$ cat src/rtl/single_clock_fifo_pkg.sv
// Shared sizing constants for the single-clock FIFO and its pointer controllers.
package single_clock_fifo_pkg;

  localparam int unsigned DEF_DATA_WIDTH = 8;
  localparam int unsigned DEF_ADDR_WIDTH = 4;

  function automatic int unsigned fifo_depth(input int unsigned addr_width);
    return 32'd1 << addr_width;
  endfunction

  localparam int unsigned FIFO_DEPTH = fifo_depth(DEF_ADDR_WIDTH);

endpackage

$ cat src/rtl/single_clock_fifo_ptr_ctrl.sv
// Binary FIFO pointer with a wrap bit: advances on enable unless the blocking flag is set.
module fifo_ptr_ctrl
  import single_clock_fifo_pkg::*;
#(
  parameter int unsigned ADDR_WIDTH = DEF_ADDR_WIDTH
) (
  input  logic              i_clk,
  input  logic              i_rst,
  input  logic              i_en,
  input  logic              i_block,
  output logic [ADDR_WIDTH:0] o_ptr
);

  logic [ADDR_WIDTH:0] r_ptr;

  always_ff @(posedge i_clk) begin
    if (i_rst) begin
      r_ptr <= '0;
    end else if (i_en && !i_block) begin
      r_ptr <= r_ptr + 1'b1;
    end
  end

  assign o_ptr = r_ptr;

endmodule

$ cat src/rtl/single_clock_fifo.sv
// 16 x 8-bit single-clock FIFO with registered read data and full/empty flags.
module single_clock_fifo
  import single_clock_fifo_pkg::*;
#(
  parameter int unsigned DATA_WIDTH = DEF_DATA_WIDTH,
  parameter int unsigned ADDR_WIDTH = DEF_ADDR_WIDTH
) (
  input  logic                  clk,
  input  logic                  rst,
  input  logic                  w_en,
  input  logic                  r_en,
  input  logic [DATA_WIDTH-1:0] data_in,
  output logic [DATA_WIDTH-1:0] data_out,
  output logic                  full,
  output logic                  empty
);

  localparam int unsigned Depth = fifo_depth(ADDR_WIDTH);

  logic [ADDR_WIDTH:0]   w_wptr;
  logic [ADDR_WIDTH:0]   w_rptr;
  logic                  w_wr_fire;
  logic                  w_rd_fire;
  logic [DATA_WIDTH-1:0] r_mem [Depth];
  logic [DATA_WIDTH-1:0] r_data_out;

  // Flags come from registered pointers, so both sides see pre-edge status.
  assign empty     = (w_wptr == w_rptr);
  assign full      = (w_wptr[ADDR_WIDTH] != w_rptr[ADDR_WIDTH]) &&
                     (w_wptr[ADDR_WIDTH-1:0] == w_rptr[ADDR_WIDTH-1:0]);
  assign w_wr_fire = w_en && !full && !rst;
  assign w_rd_fire = r_en && !empty;

  fifo_ptr_ctrl #(
    .ADDR_WIDTH (ADDR_WIDTH)
  ) u_wr_ptr (
    .i_clk   (clk),
    .i_rst   (rst),
    .i_en    (w_en),
    .i_block (full),
    .o_ptr   (w_wptr)
  );

  fifo_ptr_ctrl #(
    .ADDR_WIDTH (ADDR_WIDTH)
  ) u_rd_ptr (
    .i_clk   (clk),
    .i_rst   (rst),
    .i_en    (r_en),
    .i_block (empty),
    .o_ptr   (w_rptr)
  );

  // Storage is deliberately left uncleared by reset.
  always_ff @(posedge clk) begin
    if (w_wr_fire) begin
      r_mem[w_wptr[ADDR_WIDTH-1:0]] <= data_in;
    end
  end

  always_ff @(posedge clk) begin
    if (rst) begin
      r_data_out <= '0;
    end else if (w_rd_fire) begin
      r_data_out <= r_mem[w_rptr[ADDR_WIDTH-1:0]];
    end
  end

  assign data_out = r_data_out;

endmodule

$ cat config.mk
export PLATFORM = asap7
export DESIGN_NAME = single_clock_fifo
export DESIGN_NICKNAME = d
export VERILOG_FILES = /design/src/rtl/single_clock_fifo_pkg.sv /design/src/rtl/single_clock_fifo_ptr_ctrl.sv /design/src/rtl/single_clock_fifo.sv
export SDC_FILE = /design/constraint.sdc
export NUM_CORES = 1
export LEC_CHECK = 0
export ABC_CLOCK_PERIOD_IN_PS = 805
export BUFFER_PORTS_ARGS = -buffer_cell BUFx2_ASAP7_75t_R
export CAP_MARGIN = 20
export CORE_MARGIN = 1.2
export CORE_UTILIZATION = 65
export CORNER = TC
export DETAILED_ROUTE_END_ITERATION = 16
export GPL_ROUTABILITY_DRIVEN = 1
export MAX_ROUTING_LAYER = M5
export PLACE_DENSITY = 0.94
export SYNTH_ARGS = -nofsm -noshare
export SYNTH_HDL_FRONTEND = slang
export SYNTH_SLANG_ARGS = --single-unit
$ cat constraint.sdc
# times in ps, capacitances in fF
create_clock -name clk -period 805 [get_ports clk]
set_input_delay 120.75 -clock clk [delete_from_list [all_inputs] [get_ports clk]]
set_output_delay 120.75 -clock clk [all_outputs]
set_load 10 [all_outputs]
* Word-level counts from Yosys, hierarchy flattened
Memories as Yosys holds them, arrays and structs flattened. A register that Yosys moved wholly into a read port is not among the register bits. Index checks and enable logic that the tools add are counted.
Storage, ports and cells: register bits 10, memory bits (writable) 128, bits of input ports 12, output and inout bits 10, memories kept 1
Cells by class: add/sub/neg operators 2, equal/unequal tests 3, mux-type cells 2, reduce and logical (&&, ||, !) cells 7
Memory list:
- r_mem | words 16, bits a word 8, read ports 1, clocked after memory_dff 1, wr ports 1, RTL line single_clock_fifo.sv:24 | logic [DATA_WIDTH-1:0] r_mem [Depth];
Operators with widths (number):
- adder 5 x 1 -> 5 bit (second input constant) | 2
- == test 5 bit | 1
- == test 4 bit | 1
- logical AND 1 bit | 4
- logical NOT 1 bit | 3
- two-way mux 1 bit | 2
- != test 1 bit | 1

* Depth between registers and ports, before layout
Gate-level depths: netlist of the first run.
depth after elaboration 7, depth in mapped cells 9, depth with buffers taken out 5

* By module
Synthesis of the first run repeated with hierarchy kept, for this count alone.
Unflattened totals: cell total of the unflattened synthesis 797, area total of the unflattened synthesis 105.661 um^2
Modules (own cells, without submodules):
- single_clock_fifo | instances 1, cells each 743, area an instance 98.109 um^2, sequential area each 39.658 um^2
- fifo_ptr_ctrl | instances 2, cells each 27, area an instance 3.776 um^2, sequential area each 1.458 um^2

* Worst setup path before layout of the first run
Ideal clock, no wire load.
path type register -> output, from register u_wr_ptr.r_ptr[3], in the netlist u_wr_ptr.o_ptr[3], to output empty, arrival time 241.6 ps, data required time 684.2 ps, setup slack 442.7 ps, stages on the path, launching flop included 5, path buffers 1, cell sequence DFFHQNx1 -> XOR2x2 -> OR5x1 -> BUFx2 -> INVx1
Between the ends: longest elaborated chain between the ends 1
RTL lines:
- start, declared | RTL line single_clock_fifo_ptr_ctrl.sv:14 | logic [ADDR_WIDTH:0] r_ptr;
- start signal, assigned | RTL line single_clock_fifo_ptr_ctrl.sv:20 | r_ptr <= r_ptr + 1'b1;
- == test 5 bit | RTL line single_clock_fifo.sv:28 | assign empty = (w_wptr == w_rptr);
- end, declared | RTL line single_clock_fifo.sv:15 | output logic empty
No other way between the ends.

* Worst setup path in the final report of the first run
from register u_rd_ptr.r_ptr[0], in the netlist u_rd_ptr.o_ptr[0], to register r_data_out[2], in the netlist data_out[2], read port of r_mem
Between the ends: longest elaborated chain between the ends 3
RTL lines:
- start, declared | RTL line single_clock_fifo_ptr_ctrl.sv:14
- start signal, assigned | RTL line single_clock_fifo_ptr_ctrl.sv:20
- == test 5 bit | RTL line single_clock_fifo.sv:28
- logical NOT 1 bit | RTL line single_clock_fifo.sv:32 | assign w_rd_fire = r_en && !empty;
- logical AND 1 bit | RTL line single_clock_fifo.sv:32
- end, declared | RTL line single_clock_fifo.sv:25 | logic [DATA_WIDTH-1:0] r_data_out;
Parallel ways exist; a longest one is shown, timed or not. A chain may end at the register's enable or synchronous reset.

==> flow_summary_export.csv, run 1 <==
group,metric,value,unit
logic_synthesis,synthTopCellsByArea,"DFFHQNx1 41%, AO21x1 12%, NOR2x1 9.1%",
run_status,status,"completed",
clock_tree,cts_tree,"done",
logic_synthesis,syn_nets,801,
logic_synthesis,synth-adder-area-share,0,%
logic_synthesis,syn_inst,789,
floorplan,row_count,45,
global_route,first_global_vias,6069,
global_route,grt_overflow,0,
logic_synthesis,synth_common_cells,"146 x DFFHQNx1, 142 x AO21x1, 107 x NOR2x1",
logic_synthesis,synth_compound_area_share,22.4,%
sta,tightest_slew,245,ps
sta,fmax,1900,MHz
routing,drc_errors,0,
clock_tree,cts_root_buf,"BUFx4",
logic_synthesis,synth_cell_type_count,31,
logic_synthesis,avgSynthCellArea,0.130,um2
clock_tree,cts_hold_buffers,0,
sta,period_share,65.4,%
setup_path,r2r_start,"u_rd_ptr.o_ptr[0]$_SDFFE_PP0P_",
setup_path,crit_required,880,ps
routing,drt-wirelength-per-cell,2.26,um
setup_path,cpLargestDelayFamily,"buffers and inverters",
pwr,cellLeakagePower,94.6,nW
pwr,power.density,6290,nW/um2
routing,dr.pass1.iters,4,
routing,wl_m4,261,um
global_route,grt_pass1_wl,3.05,mm
setup_path,crit_arrival,601,ps
routing,route.vias.total,6789,
setup_path,cp_max_fo,54,
finish,syn_to_final_growth,1.96,%
floorplan,die_area,224,um2
clock_tree,cts_resized,0,
floorplan,start_util,67.7,%
sta,maxSlewHeadroom,23.4,%
finish,final_nets,772,
clock_tree,worstSkewPairLatency,84,ps
floorplan,die_x,15.0,um
logic_synthesis,synth-seq-cells,146,
logic_synthesis,synth_seq_area_share,41.5,%
setup_path,reg2reg_depth,6,
hold_path,whs_path_depth,1,
sta,final_hold_viol_count,0,
finish,drive_gt1_share,21.2,%
hold_path,min-delay-start,"r_mem[10][1]$_DFFE_PP_",
routing,wirelength,1.95,mm
sta,finalClockSkew,5.31,ps
logic_synthesis,ys_warn_count,1,
setup_path,r2r-end,"data_out[2]$_SDFFE_PP0P_",
routing,drt-vias-per-instance,7.88,
hold_path,min_to,"r_mem[10][1]$_DFFE_PP_",
global_route,grtUsageTotal,13.7,%
finish,utilization,69.1,%
finish,antenna_cells,0,
sta,fin_crit,526,ps
floorplan,fp.dieH,15.0,um
setup_path,slowest_delay,132,ps
clock_tree,cts.sinks,146,
clock_tree,numCtsBuffers,17,
floorplan,coreArea,152,um2
hold_path,hold_class,"flop to flop",
routing,postRouteAntennaNets,0,
logic_synthesis,yosysMostFrequentCell,"DFFHQNx1",
placed_design,io_buffers,21,
clock_tree,path_clk_slew,16,ps
logic_synthesis,synth.top_cell.area_share,41.5,%
global_route,grt_start_max_net_pins,71,
clock_tree,postCtsSetupBuffers,0,
sta,rsz0062_at_grt,"no",
logic_synthesis,synthSimpleGateAreaFrac,23.1,%
clock_tree,h-tree-depth,4,
placed_design,gp_congestion,0.643,
pwr,max-vdd-ir-drop,1.88,mV
logic_synthesis,syn-cell-area,103,um2
logic_synthesis,synth_ff_type,"DFFHQNx1",
setup_path,r2r_slack,279,ps
routing,dr.first_iter.drc_count,214,
logic_synthesis,ys_async_sr_fraction,0,%
sta,slew_viol_final,0,
setup_path,cp_num_cells,6,
routing,wl_m2,692,um
setup_path,cp_common_cell,"OA211x2",
sta,tns,0,ps
setup_path,worst_setup_path_end_kind,"flop",
clock_tree,cts.path.max_buffers,2,
setup_path,start_kind,"flop",
flow_run,maxCapViolations,0,
sta,setup_violations,0,
pwr,p_total,0.658,mW
routing,wl_m3,962,um
setup_path,cp_cell_sequence,"BUFx3, INVx1, OA211x2, OR3x1, AO32x1, OA211x2",
setup_path,cp_slowest_cell,"INVx1",
placed_design,dp.final_hpwl,1.29,mm
logic_synthesis,synth_comb_area_leader,"simple AND/OR/NAND/NOR gates",
setup_path,worstSetupPathType,"flop to flop",
floorplan,ioPinCount,22,
logic_synthesis,synth_top_cell_by_area,"DFFHQNx1",
setup_path,path_buf_inv,2,
logic_synthesis,synth-xor-area-share,2.19,%
area by class of cell:
type | count | area, um2
multi-input combinational | 504 | 48.9
clock inverter | 4 | 0.292
inverter | 68 | 2.97
clock buffer | 27 | 5.57
tap | 90 | 2.62
timing repair buffer | 23 | 1.71
sequential | 146 | 42.6
fill | 631 | 46.9
cells by family (layout without fill, tap and decap cells):
group           count (synthesis)  in the layout
xor+xnor                       14             14
compound gates                226            226
buf+inv                       139            122
simple gates                  264            264
flops                         146            146
stage by stage:
stage                     instance area, um2  instances  worst slack (ps)  hold slack [ps]
after global placement                  98.8        831               325             51.8
after floorplan                          103        789               443             50.2
after global routing                     105        862               270             52.5
after detailed placement                98.8        831               313             52.6
final                                    105        862               279             52.5
after CTS                                105        862               283             52.7
flip-flops by register name, indices dropped and copies added (netlist names):
register and count:
u_wr_ptr.o_ptr 5, data_out 8, r_mem 128, u_rd_ptr.o_ptr 5
cell usage in the layout (no fill, tap or decap), types with 2 or more instances in the layout:
master | netlist | layout
AND2x2 | 32 | 32
AND3x1 | 27 | 27
AND4x1 | 10 | 10
AO21x1 | 142 | 142
AO21x2 | 2 | 2
AO32x1 | 7 | 7
AOI221x1 | 9 | 9
BUFx10 | 0 | 21
BUFx2 | 37 | 22
BUFx24 | 0 | 2
BUFx3 | 4 | 2
BUFx4f | 1 | 2
DFFHQNx1 | 146 | 144
DFFHQNx2 | 0 | 2
INVx1 | 68 | 68
INVx3 | 0 | 4
NAND2x1 | 56 | 56
NAND3x1 | 2 | 2
NOR2x1 | 107 | 107
NOR3x1 | 2 | 2
OA211x2 | 54 | 54
OA21x2 | 3 | 3
OAI21x1 | 7 | 7
OR3x1 | 23 | 23
XNOR2x2 | 9 | 9
XOR2x2 | 5 | 5
routing by layer:
metal / global-route usage, % / vias to the layer above / part of all wire (%)
M5: 2.27 / 0 / 1.4
M3: 21.5 / 580 / 49
M1: - / 2577 / -
M7: - / - / 0
M2: 24.9 / 3597 / 36
M4: 2.28 / 35 / 13
M6: - / 0 / 0
report_power, final:
part           internal [mW]  switching, mW  total, mW
combinational         0.0770         0.0730      0.150
sequential             0.261         0.0205      0.281
clock                  0.145         0.0821      0.227
total                  0.482          0.176      0.658
how the worst max path moves through the flow:
stage | start | endpoint | slack (ps)
after floorplan | u_wr_ptr.o_ptr[3]$_SDFFE_PP0P_ | empty | 443
after global placement | u_rd_ptr.o_ptr[0]$_SDFFE_PP0P_ | data_out[1]$_SDFFE_PP0P_ | 325
after detailed placement | u_rd_ptr.o_ptr[0]$_SDFFE_PP0P_ | data_out[0]$_SDFFE_PP0P_ | 313
after CTS | u_rd_ptr.o_ptr[2]$_SDFFE_PP0P_ | full | 283
after global routing | u_rd_ptr.o_ptr[2]$_SDFFE_PP0P_ | full | 270
final | u_rd_ptr.o_ptr[0]$_SDFFE_PP0P_ | data_out[2]$_SDFFE_PP0P_ | 279
Note: power is estimated with default switching activity, not from simulation.
==> inputs of run 2 (changes only) <==
--- a/config.mk
+++ b/config.mk
@@ -5,16 +5,16 @@
 export SDC_FILE = /design/constraint.sdc
 export NUM_CORES = 1
 export LEC_CHECK = 0
-export ABC_CLOCK_PERIOD_IN_PS = 805
+export ABC_CLOCK_PERIOD_IN_PS = 515
 export BUFFER_PORTS_ARGS = -buffer_cell BUFx2_ASAP7_75t_R
 export CAP_MARGIN = 20
 export CORE_MARGIN = 1.2
-export CORE_UTILIZATION = 65
+export CORE_UTILIZATION = 62
 export CORNER = TC
 export DETAILED_ROUTE_END_ITERATION = 16
 export GPL_ROUTABILITY_DRIVEN = 1
 export MAX_ROUTING_LAYER = M5
-export PLACE_DENSITY = 0.94
+export PLACE_DENSITY = 0.91
 export SYNTH_ARGS = -nofsm -noshare
 export SYNTH_HDL_FRONTEND = slang
 export SYNTH_SLANG_ARGS = --single-unit
==> constraint.sdc (replaced) <==
# times in ps, capacitances in fF
create_clock -name clk -period 515 [get_ports clk]
set_input_delay 77.25 -clock clk [delete_from_list [all_inputs] [get_ports clk]]
set_output_delay 77.25 -clock clk [all_outputs]
set_load 10 [all_outputs]
==> flow_summary_export.csv, run 2 (synthesis gave the netlist of run 1 again) <==
group,metric,value,unit
run_status,status,"completed",
clock_tree,cts_hold_buffers,0,
global_route,grt_pass1_wl,3.14,mm
routing,route.vias.total,6760,
setup_path,worstSetupPathType,"flop to primary output",
pwr,combinationalPowerShare,23.0,%
clock_tree,numCtsBuffers,17,
setup_path,worst_setup_path_end_kind,"primary output",
setup_path,cpLargestDelayFamily,"simple AND/OR/NAND/NOR gates",
sta,setup_violations,0,
clock_tree,path_clk_slew,15,ps
sta,slew_viol_final,0,
setup_path,slowest_delay,93,ps
routing,wirelength,1.97,mm
clock_tree,worstSkewPairLatency,85,ps
finish,multi_input_area,48.9,um2
clock_tree,cts_tree,"done",
sta,final_hold_viol_count,0,
clock_tree,h-tree-depth,4,
clock_tree,cts_root_buf,"BUFx4",
pwr,max-vdd-ir-drop,3.24,mV
pwr,internal-power,0.763,mW
finish,mostFrequentLayoutCell,"DFFHQNx1",
placed_design,dp.final_hpwl,1.31,mm
floorplan,start_util,63.2,%
pwr,p_sw,0.277,mW
setup_path,cp_max_fo,22,
routing,drt-wirelength-per-cell,2.27,um
sta,period_share,84.3,%
floorplan,die_x,15.3,um
clock_tree,postCtsSetupBuffers,0,
sta,fmax,2300,MHz
clock_tree,cts_resized,0,
finish,fillerInstances,733,
setup_path,path_buf_inv,2,
sta,tightest_slew,240,ps
finish,drive_gt1_share,21.5,%
global_route,grtUsageTotal,14.0,%
hold_path,hold_class,"primary input to flop",
pwr,seqPwrFrac,42.0,%
flow_run,maxCapViolations,0,
finish,largest_reg_flops,128,
routing,postRouteAntennaNets,0,
finish,syn_to_final_growth,2.46,%
routing,drt-vias-per-instance,7.78,
sta,maxSlewHeadroom,25.1,%
sta,rsz0062_at_grt,"no",
setup_path,cp_slowest_cell,"OR5x2",
sta,finalClockSkew,5.48,ps
setup_path,cp_cell_sequence,"XOR2x2, OR5x2, INVx1, BUFx2",
finish,layout_common_cells,"144 x DFFHQNx1, 142 x AO21x1, 107 x NOR2x1",
floorplan,ioPinCount,22,
sta,fin_crit,434,ps
floorplan,coreArea,162,um2
finish,final_nets,774,
setup_path,crit_arrival,357,ps
finish,regArea,42.6,um2
setup_path,start_kind,"flop",
floorplan,fp.dieH,15.3,um
global_route,grt_overflow,0,
pwr,power.density,9880,nW/um2
placed_design,gp_congestion,0.656,
global_route,first_global_vias,6073,
pwr,p_clk_share,35.1,%
placed_design,io_buffers,21,
routing,dr.first_iter.drc_count,251,
routing,dr.pass1.iters,4,
pwr,cellLeakagePower,95.2,nW
finish,antenna_cells,0,
sta,tns,0,ps
clock_tree,cts.path.max_buffers,2,
routing,drc_errors,0,
clock_tree,cts.sinks,146,
finish,utilization,64.8,%
setup_path,crit_required,438,ps
floorplan,die_area,233,um2
floorplan,row_count,47,
global_route,grt_start_max_net_pins,71,
pwr,p_sw_share,26.6,%
-- run 2: cell count changes in the layout (fill, tap and decap cells not counted), sizes merged --
cell,delta
BUF,+4
INV,-1
-- run 2: area by class of cell --
cell class                      instances  share of cell area [%]
Tap cell                               94                    2.61
Clock buffer                           29                    5.57
Sequential cell                       146                    40.5
Timing Repair Buffer                   25                    1.79
Clock inverter                          3                   0.208
Inverter                               68                    2.83
Multi-Input combinational cell        504                    46.5
-- run 2: power by group through the flow --
stage	sequential [mW]	combinational, mW	clock [mW]
after floorplan	0.443	0.216	0
after detailed placement	0.446	0.236	0
after CTS	0.436	0.237	0.365
final	0.436	0.239	0.365
after global placement	0.446	0.233	0
after global routing	0.438	0.248	0.376
-- run 2: worst paths after layout --
path / startpoint / endpoint / slack, ps / depth (start not counted)
hold / removal: rst / u_rd_ptr.o_ptr[1]$_SDFFE_PP0P_ / 11 / 2
hold reg to reg: r_mem[10][0]$_DFFE_PP_ / r_mem[10][0]$_DFFE_PP_ / 52 / 1
setup / recovery: u_rd_ptr.o_ptr[3]$_SDFFE_PP0P_ / full / 81 / 4
setup reg to reg: u_rd_ptr.o_ptr[0]$_SDFFE_PP0P_ / data_out[2]$_SDFFE_PP0P_ / 104 / 6
-- run 2: per-stage QoR --
step	power (mW)	hold WS, ps	worst slack, ps	instance area (um2)	cells
after floorplan	0.659	50.2	196	103	789
after global placement	0.679	52.1	131	99.1	837
after detailed placement	0.682	52.4	125	99.1	837
after CTS	1.04	9.59	80.1	105	869
after global routing	1.06	7.03	69.2	105	869
final	1.04	11.1	80.7	105	869
-- run 2: per-layer routing --
metal / track usage, % / wire, um / vias up / share of wire [%]
M7: - / 0 / - / 0
M6: - / 0 / 0 / 0
M5: 3.00 / 52 / 0 / 2.6
M4: 3.08 / 266 / 49 / 13
M3: 21.6 / 972 / 525 / 49
M2: 24.5 / 682 / 3604 / 35
M1: - / - / 2582 / -
==> inputs of run 3 (changes only) <==
--- a/config.mk
+++ b/config.mk
@@ -5,16 +5,17 @@
 export SDC_FILE = /design/constraint.sdc
 export NUM_CORES = 1
 export LEC_CHECK = 0
-export ABC_CLOCK_PERIOD_IN_PS = 515
+export ABC_AREA = 1
+export ABC_CLOCK_PERIOD_IN_PS = 363
 export BUFFER_PORTS_ARGS = -buffer_cell BUFx2_ASAP7_75t_R
 export CAP_MARGIN = 20
 export CORE_MARGIN = 1.2
-export CORE_UTILIZATION = 62
+export CORE_UTILIZATION = 57
 export CORNER = TC
 export DETAILED_ROUTE_END_ITERATION = 16
 export GPL_ROUTABILITY_DRIVEN = 1
 export MAX_ROUTING_LAYER = M5
-export PLACE_DENSITY = 0.91
+export PLACE_DENSITY = 0.88
 export SYNTH_ARGS = -nofsm -noshare
 export SYNTH_HDL_FRONTEND = slang
 export SYNTH_SLANG_ARGS = --single-unit
==> constraint.sdc (replaced) <==
# times in ps, capacitances in fF
create_clock -name clk -period 363 [get_ports clk]
set_input_delay 54.45 -clock clk [delete_from_list [all_inputs] [get_ports clk]]
set_output_delay 54.45 -clock clk [all_outputs]
set_load 10 [all_outputs]
==> flow_summary_export.csv, run 3 <==
group,metric,value,unit
run_status,status,"completed",
routing,route.vias.total,8917,
logic_synthesis,synth_common_cells,"165 x OAI21x1, 156 x INVx1, 146 x DFFHQNx1",
sta,slew_viol_final,0,
setup_path,worst_setup_path_end_kind,"primary output",
global_route,grt_pass1_wl,4.26,mm
finish,largest_reg_flops,128,
pwr,max-vdd-ir-drop,4.19,mV
finish,regArea,42.6,um2
sta,setup_violations,0,
pwr,cellLeakagePower,124,nW
finish,multi_input_area,78.5,um2
sta,tightest_slew,135,ps
global_route,grt_start_max_net_pins,45,
floorplan,coreArea,233,um2
setup_path,start_kind,"flop",
placed_design,placedCellCount,1131,
floorplan,row_count,56,
setup_path,startpoint,"u_wr_ptr.o_ptr[3]$_SDFFE_PP0P_",
global_route,grt_overflow,0,
routing,drc_errors,0,
setup_path,cp_slowest_cell,"DFFHQNx2",
logic_synthesis,synth_top_cell_by_area,"DFFHQNx1",
setup_path,cpLargestDelayFamily,"flip-flops",
finish,syn_to_final_growth,6.05,%
logic_synthesis,syn-cell-area,136,um2
setup_path,r2r-end,"u_rd_ptr.o_ptr[4]$_SDFFE_PP0P_",
logic_synthesis,synth_seq_area_share,31.3,%
sta,fmax,2870,MHz
setup_path,cp_cell_sequence,"XOR2x2, NOR2x1, NAND2x1, NOR2x1, BUFx2",
clock_tree,h-tree-depth,4,
logic_synthesis,synth-seq-cells,146,
hold_path,whs_path_depth,3,
setup_path,slowest_delay,76,ps
setup_path,path_buf_inv,1,
logic_synthesis,synth_ff_type,"DFFHQNx1",
placed_design,io_buffers,21,
clock_tree,cts.path.max_buffers,2,
pwr,p_total,1.42,mW
logic_synthesis,ys_warn_count,1,
floorplan,ioPinCount,22,
placed_design,dp.final_hpwl,1.78,mm
finish,finalNonFillerCells,1168,
clock_tree,cts.sinks,146,
clock_tree,numCtsBuffers,17,
routing,drt-wirelength-per-cell,2.34,um
setup_path,cp_common_cell,"NOR2x1",
logic_synthesis,avgSynthCellArea,0.131,um2
setup_path,cp_max_fo,6,
logic_synthesis,ys_async_sr_fraction,0,%
logic_synthesis,syn_inst,1041,
setup_path,crit_required,309,ps
routing,postRouteAntennaNets,0,
sta,finalClockSkew,6.06,ps
finish,drive_gt1_share,18.4,%
hold_path,min_to,"u_wr_ptr.o_ptr[1]$_SDFFE_PP0P_",
pwr,power.density,9850,nW/um2
routing,dr.first_iter.drc_count,157,
placed_design,pre_cts_slack,6.30,ps
setup_path,worstSetupPathType,"flop to primary output",
routing,dr.pass1.iters,4,
hold_path,min-delay-start,"rst",
sta,rsz0062_at_grt,"no",
floorplan,die_x,17.9,um
sta,final_hold_viol_count,0,
floorplan,fp.dieH,17.9,um
setup_path,reg2reg_depth,7,
global_route,first_global_vias,8076,
finish,mostFrequentLayoutCell,"OAI21x1",
finish,antenna_cells,0,
setup_path,r2r_slack,17,ps
sta,holdWs,16.2,ps
routing,wirelength,2.73,mm
sta,maxSlewHeadroom,57.7,%
setup_path,crit_arrival,294,ps
flow_run,maxCapViolations,0,
finish,fin_area,144,um2
logic_synthesis,synth_cell_type_count,28,
clock_tree,path_clk_slew,16,ps
placed_design,gp_congestion,0.651,
finish,fillerInstances,1063,
global_route,grtUsageTotal,13.6,%
finish,final_nets,1056,
sta,fin_crit,349,ps
clock_tree,cts_root_buf,"BUFx4",
routing,drt-vias-per-instance,7.63,
clock_tree,worstSkewPairLatency,86,ps
logic_synthesis,yosysMostFrequentCell,"OAI21x1",
logic_synthesis,syn_nets,1053,
sta,fin_ws,14.3,ps
finish,layout_common_cells,"165 x OAI21x1, 154 x INVx1, 144 x DFFHQNx1",
logic_synthesis,synth.top_cell.area_share,31.3,%
clock_tree,cts_tree,"done",
placed_design,placed_cell_area,138,um2
setup_path,r2r_start,"u_rd_ptr.o_ptr[0]$_SDFFE_PP0P_",
floorplan,die_area,319,um2
hold_path,hold_class,"primary input to flop",
sta,period_share,96.1,%
logic_synthesis,synthTopCellsByArea,"DFFHQNx1 31%, NAND3x1 15%, OAI21x1 14%",
floorplan,start_util,58.5,%
-- run 3: changes by cell type after synthesis, moves of 41 or more --
cell | previous run | this run
OAI21x1 | 7 | 165
NAND3x1 | 2 | 129
AO21x1 | 142 | 42
INVx1 | 68 | 156
NOR2x1 | 107 | 47
OA211x2 | 54 | 0
NAND2x2 | 0 | 47
AOI21x1 | 1 | 42
NAND2x1 | 56 | 97
-- run 3: metrics by stage --
step / setup TNS, ps / utilization (%)
after floorplan: 0 / -
after global placement: 0 / 59.2
after detailed placement: 0 / 59.2
after CTS: -3.33 / 61.8
after global routing: 0 / 62.0
final: 0 / 62.0
-- run 3: how the worst max path moves through the flow --
| stage | endpoint | slack, ps | depth (start not counted) |
|---|---|---|---|
| finish | full | 14 | 5 |
| global route | full | 2 | 5 |
| CTS | r_mem[15][1]$_DFFE_PP_ | -1 | 7 |
| detailed placement | r_mem[15][1]$_DFFE_PP_ | 6 | 7 |
| global placement | r_mem[8][1]$_DFFE_PP_ | 12 | 7 |
| floorplan | r_mem[11][7]$_DFFE_PP_ | 50 | 10 |
-- run 3: routing by layer --
layer	wire (um)	vias up	global-route usage, %	share of wire (%)
M6	0	0	-	0
M5	36	0	1.58	1.3
M3	1430	588	22.3	52
M7	0	-	-	0
M2	966	4952	24.7	35
M4	302	40	1.76	11
M1	-	3337	-	-
-- run 3: cell type report --
type                            count  share of cell area (%)
Inverter                          159                    4.87
Sequential cell                   146                    29.5
Clock buffer                       24                    3.72
Multi-Input combinational cell    647                    54.3
Clock inverter                      7                   0.444
Tap cell                          112                    2.26
Timing Repair Buffer               73                    4.85
-- run 3: report_power, final --
part	leakage, nW	switching (mW)	internal, mW
Sequential	32.5	0.0240	0.549
Clock	8.94	0.203	0.322
Combinational	83.0	0.216	0.108
Total	124	0.443	0.979
-- run 3: repair_timing --
action                                  CTS  global route
gates cloned                              0             0
endpoints found under the setup margin    7            48
pin swaps                                 0             1
setup buffers                             0             5
resized for setup                         0             1
hold endpoints to repair                  1             0
hold buffers                              1             0
-- run 3: logic make-up (layout without fill, tap and decap cells) --
kind of cell / after synthesis / count (layout) / share of synthesized area [%]
AO/OA/AOI/OAI: 285 / 285 / 24.4
buffers and inverters: 248 / 263 / 11.1
XOR/XNOR: 12 / 12 / 1.46
flip-flops: 146 / 146 / 31.3
AND/OR/NAND/NOR: 350 / 350 / 31.7
-- run 3: worst reg2reg max path: cells and delay by family (launching register included) --
family	cells	stage delay [ps]
buffers and inverters	2	91
DFF	1	71
AOI/OAI and AO/OA	1	24
xor gates and xnor gates	1	37
and+or+nand+nor	3	117
